--- src/rtl/row_scan_controller.sv ---
// Row scan sequencer for the 8-row LED board: fetches each row's cell data over a
// req/ack handshake, lights the row for PRESCALE cycles, then blanks before the next row.
module row_scan_controller #(
    parameter int N_ROWS   = 8,
    parameter int PRESCALE = 1000,
    parameter int BLANK    = 4,
    localparam int ROW_BITS = (N_ROWS > 1) ? $clog2(N_ROWS) : 1
) (
    input  logic                clk,
    input  logic                rst,
    input  logic                ena,
    input  logic                fetch_ack,
    output logic                fetch_req,
    output logic [ROW_BITS-1:0] fetch_row,
    output logic                row_ena,
    output logic [ROW_BITS-1:0] row_sel,
    output logic                frame_done,
    output logic                busy
);

    localparam int CNT_MAX  = (PRESCALE > BLANK) ? PRESCALE : BLANK;
    localparam int CNT_BITS = $clog2(CNT_MAX + 1);

    localparam logic [CNT_BITS-1:0] ON_LAST    = CNT_BITS'(PRESCALE - 1);
    localparam logic [CNT_BITS-1:0] BLANK_LAST = CNT_BITS'(BLANK - 1);
    localparam logic [ROW_BITS-1:0] ROW_LAST   = ROW_BITS'(N_ROWS - 1);

    typedef enum logic [1:0] {
        ST_IDLE,
        ST_FETCH,
        ST_ON,
        ST_BLANK
    } state_t;

    state_t              state_q, state_d;
    logic [ROW_BITS-1:0] row_q, row_d;
    logic [ROW_BITS-1:0] sel_q, sel_d;
    logic [CNT_BITS-1:0] cnt_q, cnt_d;
    logic                frame_done_q, frame_done_d;

    always_ff @(posedge clk or posedge rst) begin
        if (rst) begin
            state_q      <= ST_IDLE;
            row_q        <= '0;
            sel_q        <= '0;
            cnt_q        <= '0;
            frame_done_q <= 1'b0;
        end else begin
            state_q      <= state_d;
            row_q        <= row_d;
            sel_q        <= sel_d;
            cnt_q        <= cnt_d;
            frame_done_q <= frame_done_d;
        end
    end

    // ena only matters in IDLE and at the BLANK exit, so a started row always runs to completion.
    always_comb begin
        state_d      = state_q;
        row_d        = row_q;
        sel_d        = sel_q;
        cnt_d        = cnt_q;
        frame_done_d = 1'b0;

        case (state_q)
            ST_IDLE: begin
                if (ena) begin
                    state_d = ST_FETCH;
                    cnt_d   = '0;
                end
            end
            ST_FETCH: begin
                if (fetch_ack) begin
                    state_d = ST_ON;
                    sel_d   = row_q;
                    cnt_d   = '0;
                end
            end
            ST_ON: begin
                if (cnt_q == ON_LAST) begin
                    state_d = ST_BLANK;
                    cnt_d   = '0;
                end else begin
                    cnt_d = cnt_q + CNT_BITS'(1);
                end
            end
            ST_BLANK: begin
                if (cnt_q == BLANK_LAST) begin
                    row_d        = (row_q == ROW_LAST) ? '0 : row_q + ROW_BITS'(1);
                    frame_done_d = (row_q == ROW_LAST);
                    state_d      = ena ? ST_FETCH : ST_IDLE;
                    cnt_d        = '0;
                end else begin
                    cnt_d = cnt_q + CNT_BITS'(1);
                end
            end
            default: begin
                state_d = ST_IDLE;
                cnt_d   = '0;
            end
        endcase
    end

    // Outputs decode straight from state so an async reset blanks the decoder immediately.
    assign fetch_req  = (state_q == ST_FETCH);
    assign fetch_row  = row_q;
    assign row_ena    = (state_q == ST_ON);
    assign row_sel    = sel_q;
    assign frame_done = frame_done_q;
    assign busy       = (state_q != ST_IDLE);

endmodule

--- config.mk ---
export PLATFORM = asap7
export DESIGN_NAME = row_scan_controller
export DESIGN_NICKNAME = d
export VERILOG_FILES = /design/src/rtl/row_scan_controller.sv
export SDC_FILE = /design/constraint.sdc
export NUM_CORES = 1
export LEC_CHECK = 0
export ABC_AREA = 1
export BUFFER_PORTS_ARGS = -buffer_cell BUFx2_ASAP7_75t_R
export CAP_MARGIN = 20
export CELL_PAD_IN_SITES_DETAIL_PLACEMENT = 2
export CELL_PAD_IN_SITES_GLOBAL_PLACEMENT = 2
export CORE_MARGIN = 1
export CORE_UTILIZATION = 43
export CORNER = BC
export CTS_CLUSTER_DIAMETER = 20
export DETAILED_ROUTE_END_ITERATION = 16
export GPL_ROUTABILITY_DRIVEN = 0
export PLACE_DENSITY_LB_ADDON = 0.1
export SLEW_MARGIN = 10
export SYNTH_ARGS = -nofsm -noshare
export SYNTH_HDL_FRONTEND = slang
export SYNTH_SLANG_ARGS = --single-unit
export TNS_END_PERCENT = 20
--- constraint.sdc ---
# times in ps, capacitances in fF
create_clock -name clk -period 430 [get_ports clk]
set_clock_uncertainty 20 [all_clocks]
set_input_delay 86 -clock clk [delete_from_list [all_inputs] [get_ports clk]]
set_output_delay 86 -clock clk [all_outputs]
set_load 5 [all_outputs]
# [Yosys cells after proc, flatten, opt, wreduce, memory -nomap -nowiden]
# Cells that the tools add are included.
[word_totals] reg_bits=19 output_inout_bits=10 elab_cells=37 input_bits=4
[classes] n_addsub=2 muxes=14 reduce_logical=6 eq_ne=10
[ops] operator="$mux 10" count=4
[ops] operator="$pmux 10 s4" count=1
[ops] operator="$add 10x1->10 const B" count=1
[ops] operator="$eq 10x10->1 const B" count=1
[ops] operator="$eq 10x2->1 const B" count=1
[ops] operator="$mux 2" count=4
[ops] operator="$pmux 2 s4" count=1
[ops] operator="$ne 2x2->1 const B" count=3
[ops] operator="$reduce_and 2->1" count=3
[ops] operator="$eq 2x2->1 const B" count=2
[ops] operator="$reduce_and 4->1" count=1
[ops] operator="$add 3x1->3 const B" count=1
[ops] operator="$eq 3x3->1 const B" count=1
[ops] operator="$mux 1" count=3
[ops] operator="$mux 3" count=1
[ops] operator="$eq 2x1->1 const B" count=1
[ops] operator="$logic_not 2->1" count=1
[ops] operator="$ne 2x1->1 const B" count=1
[ops] operator="$reduce_bool 2->1" count=1

# [Longest topological paths before layout]
# Gate-level depths: netlist of the first run.
[logic_depth] depth_word=3 ltp_mapped=8 mapped_depth_nobuf=7

# [Worst setup path before layout of the first run]
# Ideal clock, no wire load.
[synth_timing] path_kind="input-to-reg" start="input port ena" end="register cnt_q[2]" path_stages=5 required_ps=395.0 setup_time_ps=15.0 arrival_ps=162.2 setup_slack_ps=232.8 n_path_buf=0 cell_sequence="NOR2x2 -> AOI21x1 -> NAND2x1 -> XNOR2x1 -> NOR2x2"
[synth_between] elab_chain_len=2
[synth_rtl] item="start: declaration" line_no="11" source="input logic ena,"
[synth_rtl] item="$ne 2x2->1 (no line)"
[synth_rtl] item="$reduce_and 2->1 (no line)"
[synth_rtl] item="end signal: assignment" line_no="52" source="cnt_q <= cnt_d;"
[synth_rtl] item="end: declaration" line_no="38" source="logic [CNT_BITS-1:0] cnt_q, cnt_d;"
# No other way between the ends.
# A chain may end at the register's enable or synchronous reset.

# [Final worst setup path of the first run]
[layout_timing] start="register state_q[1]" end="output port fetch_req"
[layout_between] elab_chain_len=1
[layout_rtl] item="start: declaration" line_no="35" source="state_t state_q, state_d;"
[layout_rtl] item="start signal: assignment" line_no="49" source="state_q <= state_d;"
[layout_rtl] item="$eq 2x1->1" line_no="105" source="assign fetch_req = (state_q == ST_FETCH);"
[layout_rtl] item="end: declaration" line_no="13" source="output logic fetch_req,"
# No other way between the ends.

==> results of run 1 <==
-- flip-flops by register name (all words and copies together), names as in the netlist --
register / cells
cnt_q: 10
row_sel: 3
frame_done: 1
state_q: 2
fetch_row: 3
-- area by class of cell --
type / count / share of cell area (%)
Multi-Input combinational cell: 86 / 45.9
Timing Repair Buffer: 13 / 4.37
Tie cell: 19 / 3.83
Clock buffer: 4 / 1.34
Tap cell: 48 / 6.46
Inverter: 22 / 4.91
Sequential cell: 19 / 33.2
-- stage by stage --
| step | setup slack (ps) | instance area [um^2] | utilization [%] | power [mW] |
|---|---|---|---|---|
| global placement | 206 | 21.4 | 50.5 | 0.345 |
| CTS | 161 | 21.7 | 51.2 | 0.382 |
| global route | 156 | 21.7 | 51.2 | 0.394 |
| detailed placement | 203 | 21.4 | 50.5 | 0.348 |
| finish | 162 | 21.7 | 51.2 | 0.379 |
| floorplan | 233 | 19.4 | - | 0.324 |
-- power by group through the flow --
stage               Clock (mW)  Sequential (mW)  Combinational [mW]
floorplan                    0            0.123               0.201
global placement             0            0.136               0.208
detailed placement           0            0.138               0.211
CTS                     0.0347            0.135               0.212
global route            0.0366            0.138               0.219
finish                  0.0338            0.135               0.210
-- cell families (layout without fill, tap and decap cells) --
logic type | count (synthesis) | after routing | synth area share [%]
buffers and inverters | 25 | 39 | 7.75
DFF | 19 | 19 | 38.7
other | 1 | 19 | 0.235
AOI/OAI and AO/OA | 22 | 22 | 13.1
and+or+nand+nor | 54 | 54 | 31.5
xor gates and xnor gates | 10 | 10 | 8.76
-- worst min-delay path by stage --
| stage | from | slack [ps] | end | cells after the start |
|---|---|---|---|---|
| floorplan | fetch_row[1] | 28 | fetch_row[1] | 1 |
| global placement | fetch_row[1] | 30 | fetch_row[1] | 1 |
| detailed placement | fetch_row[1] | 31 | fetch_row[1] | 1 |
| CTS | fetch_row[2] | 31 | frame_done | 1 |
| global route | fetch_row[2] | 32 | frame_done | 1 |
| finish | fetch_row[2] | 31 | frame_done | 1 |
-- layer usage --
metal  GRT usage [%]  routed length, um  up-vias
M3              12.4                176       30
M7                 0                  0        -
M6                 0                  0        0
M2              14.1                145      652
M4              1.26                 11        8
M5              2.24                 11        0
M1                 -                  -      446
-- worst reg2reg max path, delay by kind of cell, from the launching register on --
family	cells	stage delay [ps]
AOI/OAI and AO/OA	1	15
DFF	1	64
and+or+nand+nor	5	107
-- cells in the mapped netlist (all sizes together) --
library cell   n
AO21           4
AOI21          4
XNOR2          1
NOR3           5
INV           22
DFFASRHQN     19
NOR2          21
OR2            2
OAI21         10
AND2           2
AND3           1
AO22           1
NAND2         16
BUF            3
OA21           3
AND4           2
TIEHI          1
OR3            1
NAND3          4
XOR2           9
==> impl_results.md, run 1 <==
- Unrepaired setup endpoints after global routing: no
- I/O Buffers: 13
- Tmin final: 268 ps
- Largest net degree at the start of global routing: 20
- Final setup violation count: 0
- # rows: 24
- Global-route wire length before repair: 581 um
- PostCTS Resize Cnt: 0
- Synth Register Bits: 19
- CTS H-tree depth: 1
- Launch point of the worst reg-to-reg path: cnt_q[0]
- Multi-input logic area: 9.94 um^2
- Hold Fails Final Rpt: 0
- Worst hold margin: 30.6 ps
- CTS Sinks: 19
- Sequential power share: 35.7%
- Worst Path Buf+Inv: 2
- Total length of routed wires: 344 um
- CTS tree: built
- Switching part of the total: 48.7%
- Fin nets: 168
- Vias in the first global route: 1172
- Global route overflow: 0
- Most frequent cells in the layout: 19 x DFFASRHQNx1, 19 x TIEHIx1, 18 x INVx1
- Max Slew Vio Count: 0
- Drt pass-1 iters: 2
- Hold-fix buffers, CTS: 0
- Total number of vias: 1136
- DIE HEIGHT: 8.58 um
- P&R area growth vs syn: 16.4%
- Share of the synthesized area in the top cell type: 38.7%
- Ratio of cells with drive above 1 in the final layout: 27.6%
- Slowest Stage Delay on Critical Path: 73 ps
- Clock latency at the later pin of the worst-skew pair: 34 ps
- Worst reg-to-reg path cell count: 6
- Hold Crit Class: flop to flop
- YS warnings: 1
- Worst flop-to-flop path endpoint: cnt_q[8]
- Die area: 73.7 um^2
- Placed insts: 207
- Tot GR Track Use: 6.18%
- Worst-path clk slew: 25 ps
- Outcome: complete, no violations
- Slowest cell on the critical path: DFFASRHQNx1
- Synth top area cells: DFFASRHQNx1 39%, NAND2x1 7.0%, XOR2x2 6.9%
- Clock tree root buffer cell: BUFx2
- I/O Pins: 14
- WP depth: 3
- Clock power share: 8.9%
- Worst R2R Setup Slack: 212 ps
- WL per Instance: 1.63 um
- Slew margin rel.: 62.2%
- Pwr dens: 17500 mW/mm^2
- Post-CTS Setup Bufs: 0
- Yosys top cell by area: DFFASRHQNx1
- Core area: 42.3 um^2
- Worst Setup SP: state_q[1]
- Least-Margin Pin Slew: 121 ps
- Fin crit share: 62.3%
- Diodes inserted: 0
- Detailed Place HPWL: 278 um
- Finished Layout Cells: 211
- Die width: 8.58 um
- Post-Syn Area: 18.6 um^2
- Combinational share of power: 55.4%
- CP cell instances: INVx3, NOR2x2, BUFx2
- Antenna viol nets, final: 0
- Crit path launch type: flop
- Arr. time, crit path: 162 ps
- Max FO, Critical Path: 7
- Fin Setup TNS: 0 ps
- Net load switching power: 0.185 mW
- Max cap viols: 0
- Clock Path Buffers: 2
- Synthesized instance count: 131
- CP top delay family: flip-flops
- Fill cells: 294
- Initial Util: 44.0%
- Violation count after the first detailed-route iteration: 11
- Fmax: 3730 MHz
- Crit path required time: 324 ps
- Crit path kind: flop to primary output
- Crit end category: primary output
- Flip-flop and latch area: 7.20 um^2
- CTS Buf Count: 3
- DR vias/cell: 5.38
- Syn avg cell area: 0.142 um^2
- Seq/Total Area, Yosys: 38.7%
- Critical Path End: fetch_req
- Worst VDD drop: 2.26 mV
- Internal power: 0.194 mW
- Leak pwr: 10.7 nW
- DR DRC count: 0
- Count of cell types in the netlist: 27
No activity file was read; power rests on OpenSTA's default activity.
==> run 2: changes to the inputs <==
--- a/config.mk
+++ b/config.mk
@@ -11,7 +11,7 @@
 export CELL_PAD_IN_SITES_DETAIL_PLACEMENT = 2
 export CELL_PAD_IN_SITES_GLOBAL_PLACEMENT = 2
 export CORE_MARGIN = 1
-export CORE_UTILIZATION = 43
+export CORE_UTILIZATION = 40
 export CORNER = BC
 export CTS_CLUSTER_DIAMETER = 20
 export DETAILED_ROUTE_END_ITERATION = 16
==> constraint.sdc (replaced) <==
# times in ps, capacitances in fF
create_clock -name clk -period 263 [get_ports clk]
set_clock_uncertainty 20 [all_clocks]
set_input_delay 52.6 -clock clk [delete_from_list [all_inputs] [get_ports clk]]
set_output_delay 52.6 -clock clk [all_outputs]
set_load 5 [all_outputs]
==> run 2 against run 1 <==
  * Worst setup slack worse by 140 ps
  * Cell area grew 0.74%
  * Non-clock buffer count did not move
  * Cell count is the same
  * Via count about the same
  * Clock-buffer cell count unchanged
  * Combinational power rose by 64%
  * Flip-flop and latch count unchanged
  * Largest cell class unchanged
  * Largest power group unchanged
  * Highest routed layer unchanged
==> impl_results.md, run 2 (synthesis gave the netlist of run 1 again) <==
- Crit path kind: flop to primary output
- Final core occ: 49.9% (-1.3 points)
- Clock Path Buffers: 2 (unchanged)
- Die width: 8.83 um (+2.8%)
- Detailed Place HPWL: 273 um (-1.8%)
- Worst-path clk slew: 26 ps (about the same)
- Final setup violation count: 0 (unchanged)
- Core area: 43.7 um^2 (+3.3%)
- Most frequent cells in the layout: 19 x DFFASRHQNx1, 19 x TIEHIx1, 18 x INVx1
- Fmax: 4200 MHz
- Largest net degree at the start of global routing: 20 (unchanged)
- DR vias/cell: 5.38 (about the same)
- Slew margin rel.: 62.0% (-0.28 points)
- Worst hold margin: 13.7 ps (-16.9 ps)
- Pwr dens: 29500 mW/mm^2 (+68%)
- Clock latency at the later pin of the worst-skew pair: 35 ps (about the same)
- I/O Pins: 14 (unchanged)
- CTS Buf Count: 3 (unchanged)
- DIE HEIGHT: 8.83 um (+2.8%)
- Global-route wire length before repair: 581 um (unchanged)
- Detail Route M3 WL: 180 um (+2.3%)
- Hold Fails Final Rpt: 0 (unchanged)
- DR DRC count: 0 (unchanged)
- Global route overflow: 0 (unchanged)
- Arr. time, crit path: 165 ps (+4 ps)
- Ratio of cells with drive above 1 in the final layout: 27.6% (unchanged)
- Total number of vias: 1135 (-0.088%)
- Fin crit share: 90.5%
- WL per Instance: 1.65 um (+1.2%)
- Total length of routed wires: 348 um (+1.2%)
- P&R area growth vs syn: 17.2%
- CTS Sinks: 19 (unchanged)
- Max Slew Vio Count: 0 (unchanged)
- Diodes inserted: 0 (unchanged)
- Least-Margin Pin Slew: 122 ps (+0.912 ps)
- Violation count after the first detailed-route iteration: 59 (+48)
- PostCTS Resize Cnt: 0 (unchanged)
- I/O Buffers: 13 (unchanged)
- Fin nets: 168 (unchanged)
- Tmin final: 238 ps
- Clock tree root buffer cell: BUFx2
- Post-CTS Setup Bufs: 0 (unchanged)
- Initial Util: 42.6% (-1.4 points)
- # rows: 24 (unchanged)
- Leak pwr: 10.9 nW (+1.7%)
- Hold-fix buffers, CTS: 0 (unchanged)
- Antenna viol nets, final: 0 (unchanged)
- Crit end category: primary output
- Max FO, Critical Path: 6 (-1)
- Unrepaired setup endpoints after global routing: no
- Max reg flops: 10 (unchanged)
- Reg with most FFs: cnt_q
- Drt pass-1 iters: 3 (+1)
- Hold Crit Class: primary input to flop
- Outcome: complete, no violations
- Total power: 0.643 mW (+70%)
- Crit path required time: 190 ps (-134 ps)
- Die area: 77.9 um^2 (+5.7%)
- Tot GR Track Use: 6.07% (-0.12 points)
- CTS tree: built
- M2 WL: 146 um (+0.69%)
- Vias in the first global route: 1169 (-0.26%)
- Fill cells: 297 (+1.0%)
- Fin Setup TNS: 0 ps (unchanged)
- CTS H-tree depth: 1 (unchanged)
- Worst VDD drop: 4.13 mV (+82%)
- Max cap viols: 0 (unchanged)
- Crit path launch type: flop
- Routed M4 length: 15 um (+36%)
-- run 2: cell count changes in the layout (fill, tap and decap cells not counted) --
| cell | change |
|---|---|
| BUFx12 | +1 |
| BUFx2 | -1 |
-- run 2: layout make-up --
| cell class | instances | area [um^2] | share of cell area, % |
|---|---|---|---|
| tie cells | 19 | 0.831 | 3.81 |
| clock buffers | 4 | 0.452 | 2.07 |
| repair buffers | 13 | 0.948 | 4.34 |
| well taps | 48 | 1.40 | 6.41 |
| multi-input cells | 86 | 9.94 | 45.5 |
| flip-flops and latches | 19 | 7.20 | 33.0 |
| inverters | 22 | 1.06 | 4.87 |
-- run 2: routing by layer --
metal / share of wire [%] / global-route usage [%] / vias up
M1: - / - / 445
M2: 42 / 13.7 / 654
M3: 52 / 12.2 / 28
M4: 4.3 / 1.60 / 8
M5: 1.4 / 1.84 / 0
M6: 0 / 0 / 0
M7: 0 / 0 / -
-- run 2: where the power goes --
group,total (mW),switching (mW),internal [mW]
logic,0.345,0.201,0.144
clock network,0.0778,0.0366,0.0412
registers,0.221,0.0672,0.154
-- run 2: worst max-delay path, stage by stage, from the launching register on --
cell and delay (ps):
DFFASRHQNx1 70, INVx2 22, NOR2x2 12, BUFx2 24
-- run 2: per-stage QoR --
step / std cells / setup slack (ps) / area (um^2)
detailed placement: 207 / 47.5 / 21.4
global route: 211 / 17.7 / 21.8
finish: 211 / 25.0 / 21.8
global placement: 207 / 49.0 / 21.4
CTS: 211 / 24.0 / 21.8
floorplan: 149 / 67.3 / 19.4
-- run 2: final timing paths --
path                           endpoint         start  slack [ps]  depth (start not counted)
max in group asynchronous      cnt_q[8]           rst         179                          2
max reg2reg                    cnt_q[1]    state_q[1]          45                          6
min in group asynchronous  fetch_row[0]           rst          23                          2
min reg2reg                  frame_done  fetch_row[2]          30                          1
max                             row_ena    state_q[0]          25                          3
min                          state_q[0]           ena          14                          3
==> run 3: changes to the inputs <==
--- a/config.mk
+++ b/config.mk
@@ -11,8 +11,9 @@
 export CELL_PAD_IN_SITES_DETAIL_PLACEMENT = 2
 export CELL_PAD_IN_SITES_GLOBAL_PLACEMENT = 2
 export CORE_MARGIN = 1
-export CORE_UTILIZATION = 40
+export CORE_UTILIZATION = 41
 export CORNER = BC
+export CTS_BUF_LIST = BUFx8_ASAP7_75t_R
 export CTS_CLUSTER_DIAMETER = 20
 export DETAILED_ROUTE_END_ITERATION = 16
 export GPL_ROUTABILITY_DRIVEN = 0
==> run 3 against run 2 <==
  * Cell count is the same
  * Largest power group unchanged
  * Critical path depth unchanged
  * Clock-buffer cell count fell by 1
  * Sequential share of layout area shrank 0.20 points
==> impl_results.md, run 3 (synthesis gave the netlist of run 1 again) <==
- CP cell instances: INVx3, NOR2x2, BUFx2
- Tmin final: 234 ps (-4.14 ps)
- Clock tree root buffer cell: BUFx8
- Most frequent cells in the layout: 19 x DFFASRHQNx1, 19 x TIEHIx1, 18 x INVx1
- Crit path required time: 190 ps (about the same)
- Clock latency at the later pin of the worst-skew pair: 34 ps (about the same)
- Largest net degree at the start of global routing: 20 (unchanged)
- Max reg flops: 10 (unchanged)
- Ratio of cells with drive above 1 in the final layout: 27.6% (unchanged)
- Max Slew Vio Count: 0 (unchanged)
- Max cap viols: 0 (unchanged)
- Crit path launch type: flop
- Violation count after the first detailed-route iteration: 16 (-73%)
- CTS H-tree depth: 1 (unchanged)
- Total number of vias: 1129 (-0.53%)
- Fin Setup TNS: 0 ps (unchanged)
- Tot GR Track Use: 6.08% (+0.011 points)
- Core area: 43.4 um^2 (-0.80%)
- Crit end category: primary output
- Least-Margin Pin Slew: 118 ps (-3.61 ps)
- Pwr dens: 29800 mW/mm^2 (+1.3%)
- Fin nets: 168 (unchanged)
- Hold-fix buffers, CTS: 0 (unchanged)
- Drt pass-1 iters: 2 (-1)
- Total length of routed wires: 352 um (+1.1%)
- I/O Buffers: 13 (unchanged)
- Worst Path Buf+Inv: 2 (unchanged)
- WL per Instance: 1.67 um (+1.1%)
- Slowest Stage Delay on Critical Path: 70 ps (about the same)
- # rows: 24 (unchanged)
- Initial Util: 42.9% (+0.34 points)
- Global-route wire length before repair: 581 um (unchanged)
- Hold Fails Final Rpt: 0 (unchanged)
- Global route overflow: 0 (unchanged)
- Vias in the first global route: 1216 (+4.0%)
- Unrepaired setup endpoints after global routing: no
- P&R area growth vs syn: 17.9%
- DIE HEIGHT: 8.74 um (-0.95%)
- Post-CTS Setup Bufs: 0 (unchanged)
- Final worst setup slack: 29.1 ps (+4.14 ps)
- Final setup violation count: 0 (unchanged)
- Arr. time, crit path: 161 ps (-4 ps)
- Fin crit share: 88.9% (-1.6 points)
- Die width: 8.74 um (-0.95%)
- Leak pwr: 11.0 nW (+1.2%)
- CTS tree: built
- PostCTS Resize Cnt: 0 (unchanged)
- CTS Buf Count: 3 (unchanged)
- Reg with most FFs: cnt_q
- Worst VDD drop: 4.28 mV (+3.7%)
- Worst-path clk slew: 11 ps (-14 ps)
- Outcome: complete, no violations
- Hold Crit Class: primary input to flop
- DR DRC count: 0 (unchanged)
- Die area: 76.4 um^2 (-1.9%)
- Pre-CTS setup slack: 46.5 ps (-0.996 ps)
- DR vias/cell: 5.35 (-0.53%)
- Worst hold margin: 18.2 ps (+4.58 ps)
- Slew margin rel.: 63.1% (+1.1 points)
- Diodes inserted: 0 (unchanged)
- CTS Sinks: 19 (unchanged)
- Crit path kind: flop to primary output
- Max FO, Critical Path: 7 (+1)
- I/O Pins: 14 (unchanged)
- Fmax: 4280 MHz (+1.8%)
- Clock Path Buffers: 2 (unchanged)
- CP top delay family: flip-flops
- Slowest cell on the critical path: DFFASRHQNx1
- Detailed Place HPWL: 284 um (+4.1%)
- Antenna viol nets, final: 0 (unchanged)
==> run 3: changes by cell type in the layout (fill, tap and decap cells not counted), sizes merged <==
cell / before / now
BUF: 17 / 16
INV: 22 / 23
==> run 3: worst paths after layout <==
| path | from | slack, ps | end | cells after the start |
|---|---|---|---|---|
| min | ena | 18 | state_q[0] | 3 |
| max | state_q[1] | 29 | fetch_req | 3 |
| min in group asynchronous | rst | 27 | row_sel[2] | 2 |
| max in group asynchronous | rst | 178 | cnt_q[2] | 2 |
| min reg2reg | fetch_row[1] | 31 | fetch_row[1] | 1 |
| max reg2reg | state_q[1] | 45 | cnt_q[1] | 6 |
==> run 3: layout make-up <==
cell class              instances  area (um^2)
clock buffers                   3        0.525
multi-input cells              86         9.94
well taps                      48         1.40
clock inverters                 1       0.0583
repair buffers                 13        0.948
flip-flops and latches         19         7.20
inverters                      22         1.06
fillers                       301         21.4
tie cells                      19        0.831
==> run 3: power by group <==
group	switching (mW)	internal, mW
Clock	0.0370	0.0530
Sequential	0.0676	0.155
Combinational	0.200	0.144
==> run 3: routing by layer <==
metal	vias up	global-route usage, %	wire [um]
M7	-	0	0
M6	0	0	0
M5	0	2.13	10
M4	11	1.13	9
M3	31	13.1	187
M2	641	13.0	145
M1	446	-	-
==> run 3: through the flow <==
step	total power [mW]	instances	cell area (um^2)	util, %
final	0.656	211	22.0	50.6
after CTS	0.662	211	22.0	50.6
after floorplan	0.530	149	19.4	-
after detailed placement	0.570	207	21.4	49.3
after global placement	0.564	207	21.4	49.3
after global routing	0.680	211	22.0	50.6
==> run 3: worst min-delay path: cells and delay by family <==
| kind | cells | cell delay [ps] |
|---|---|---|
| buffers and inverters | 1 | 14 |
| AO/OA/AOI/OAI | 2 | 17 |
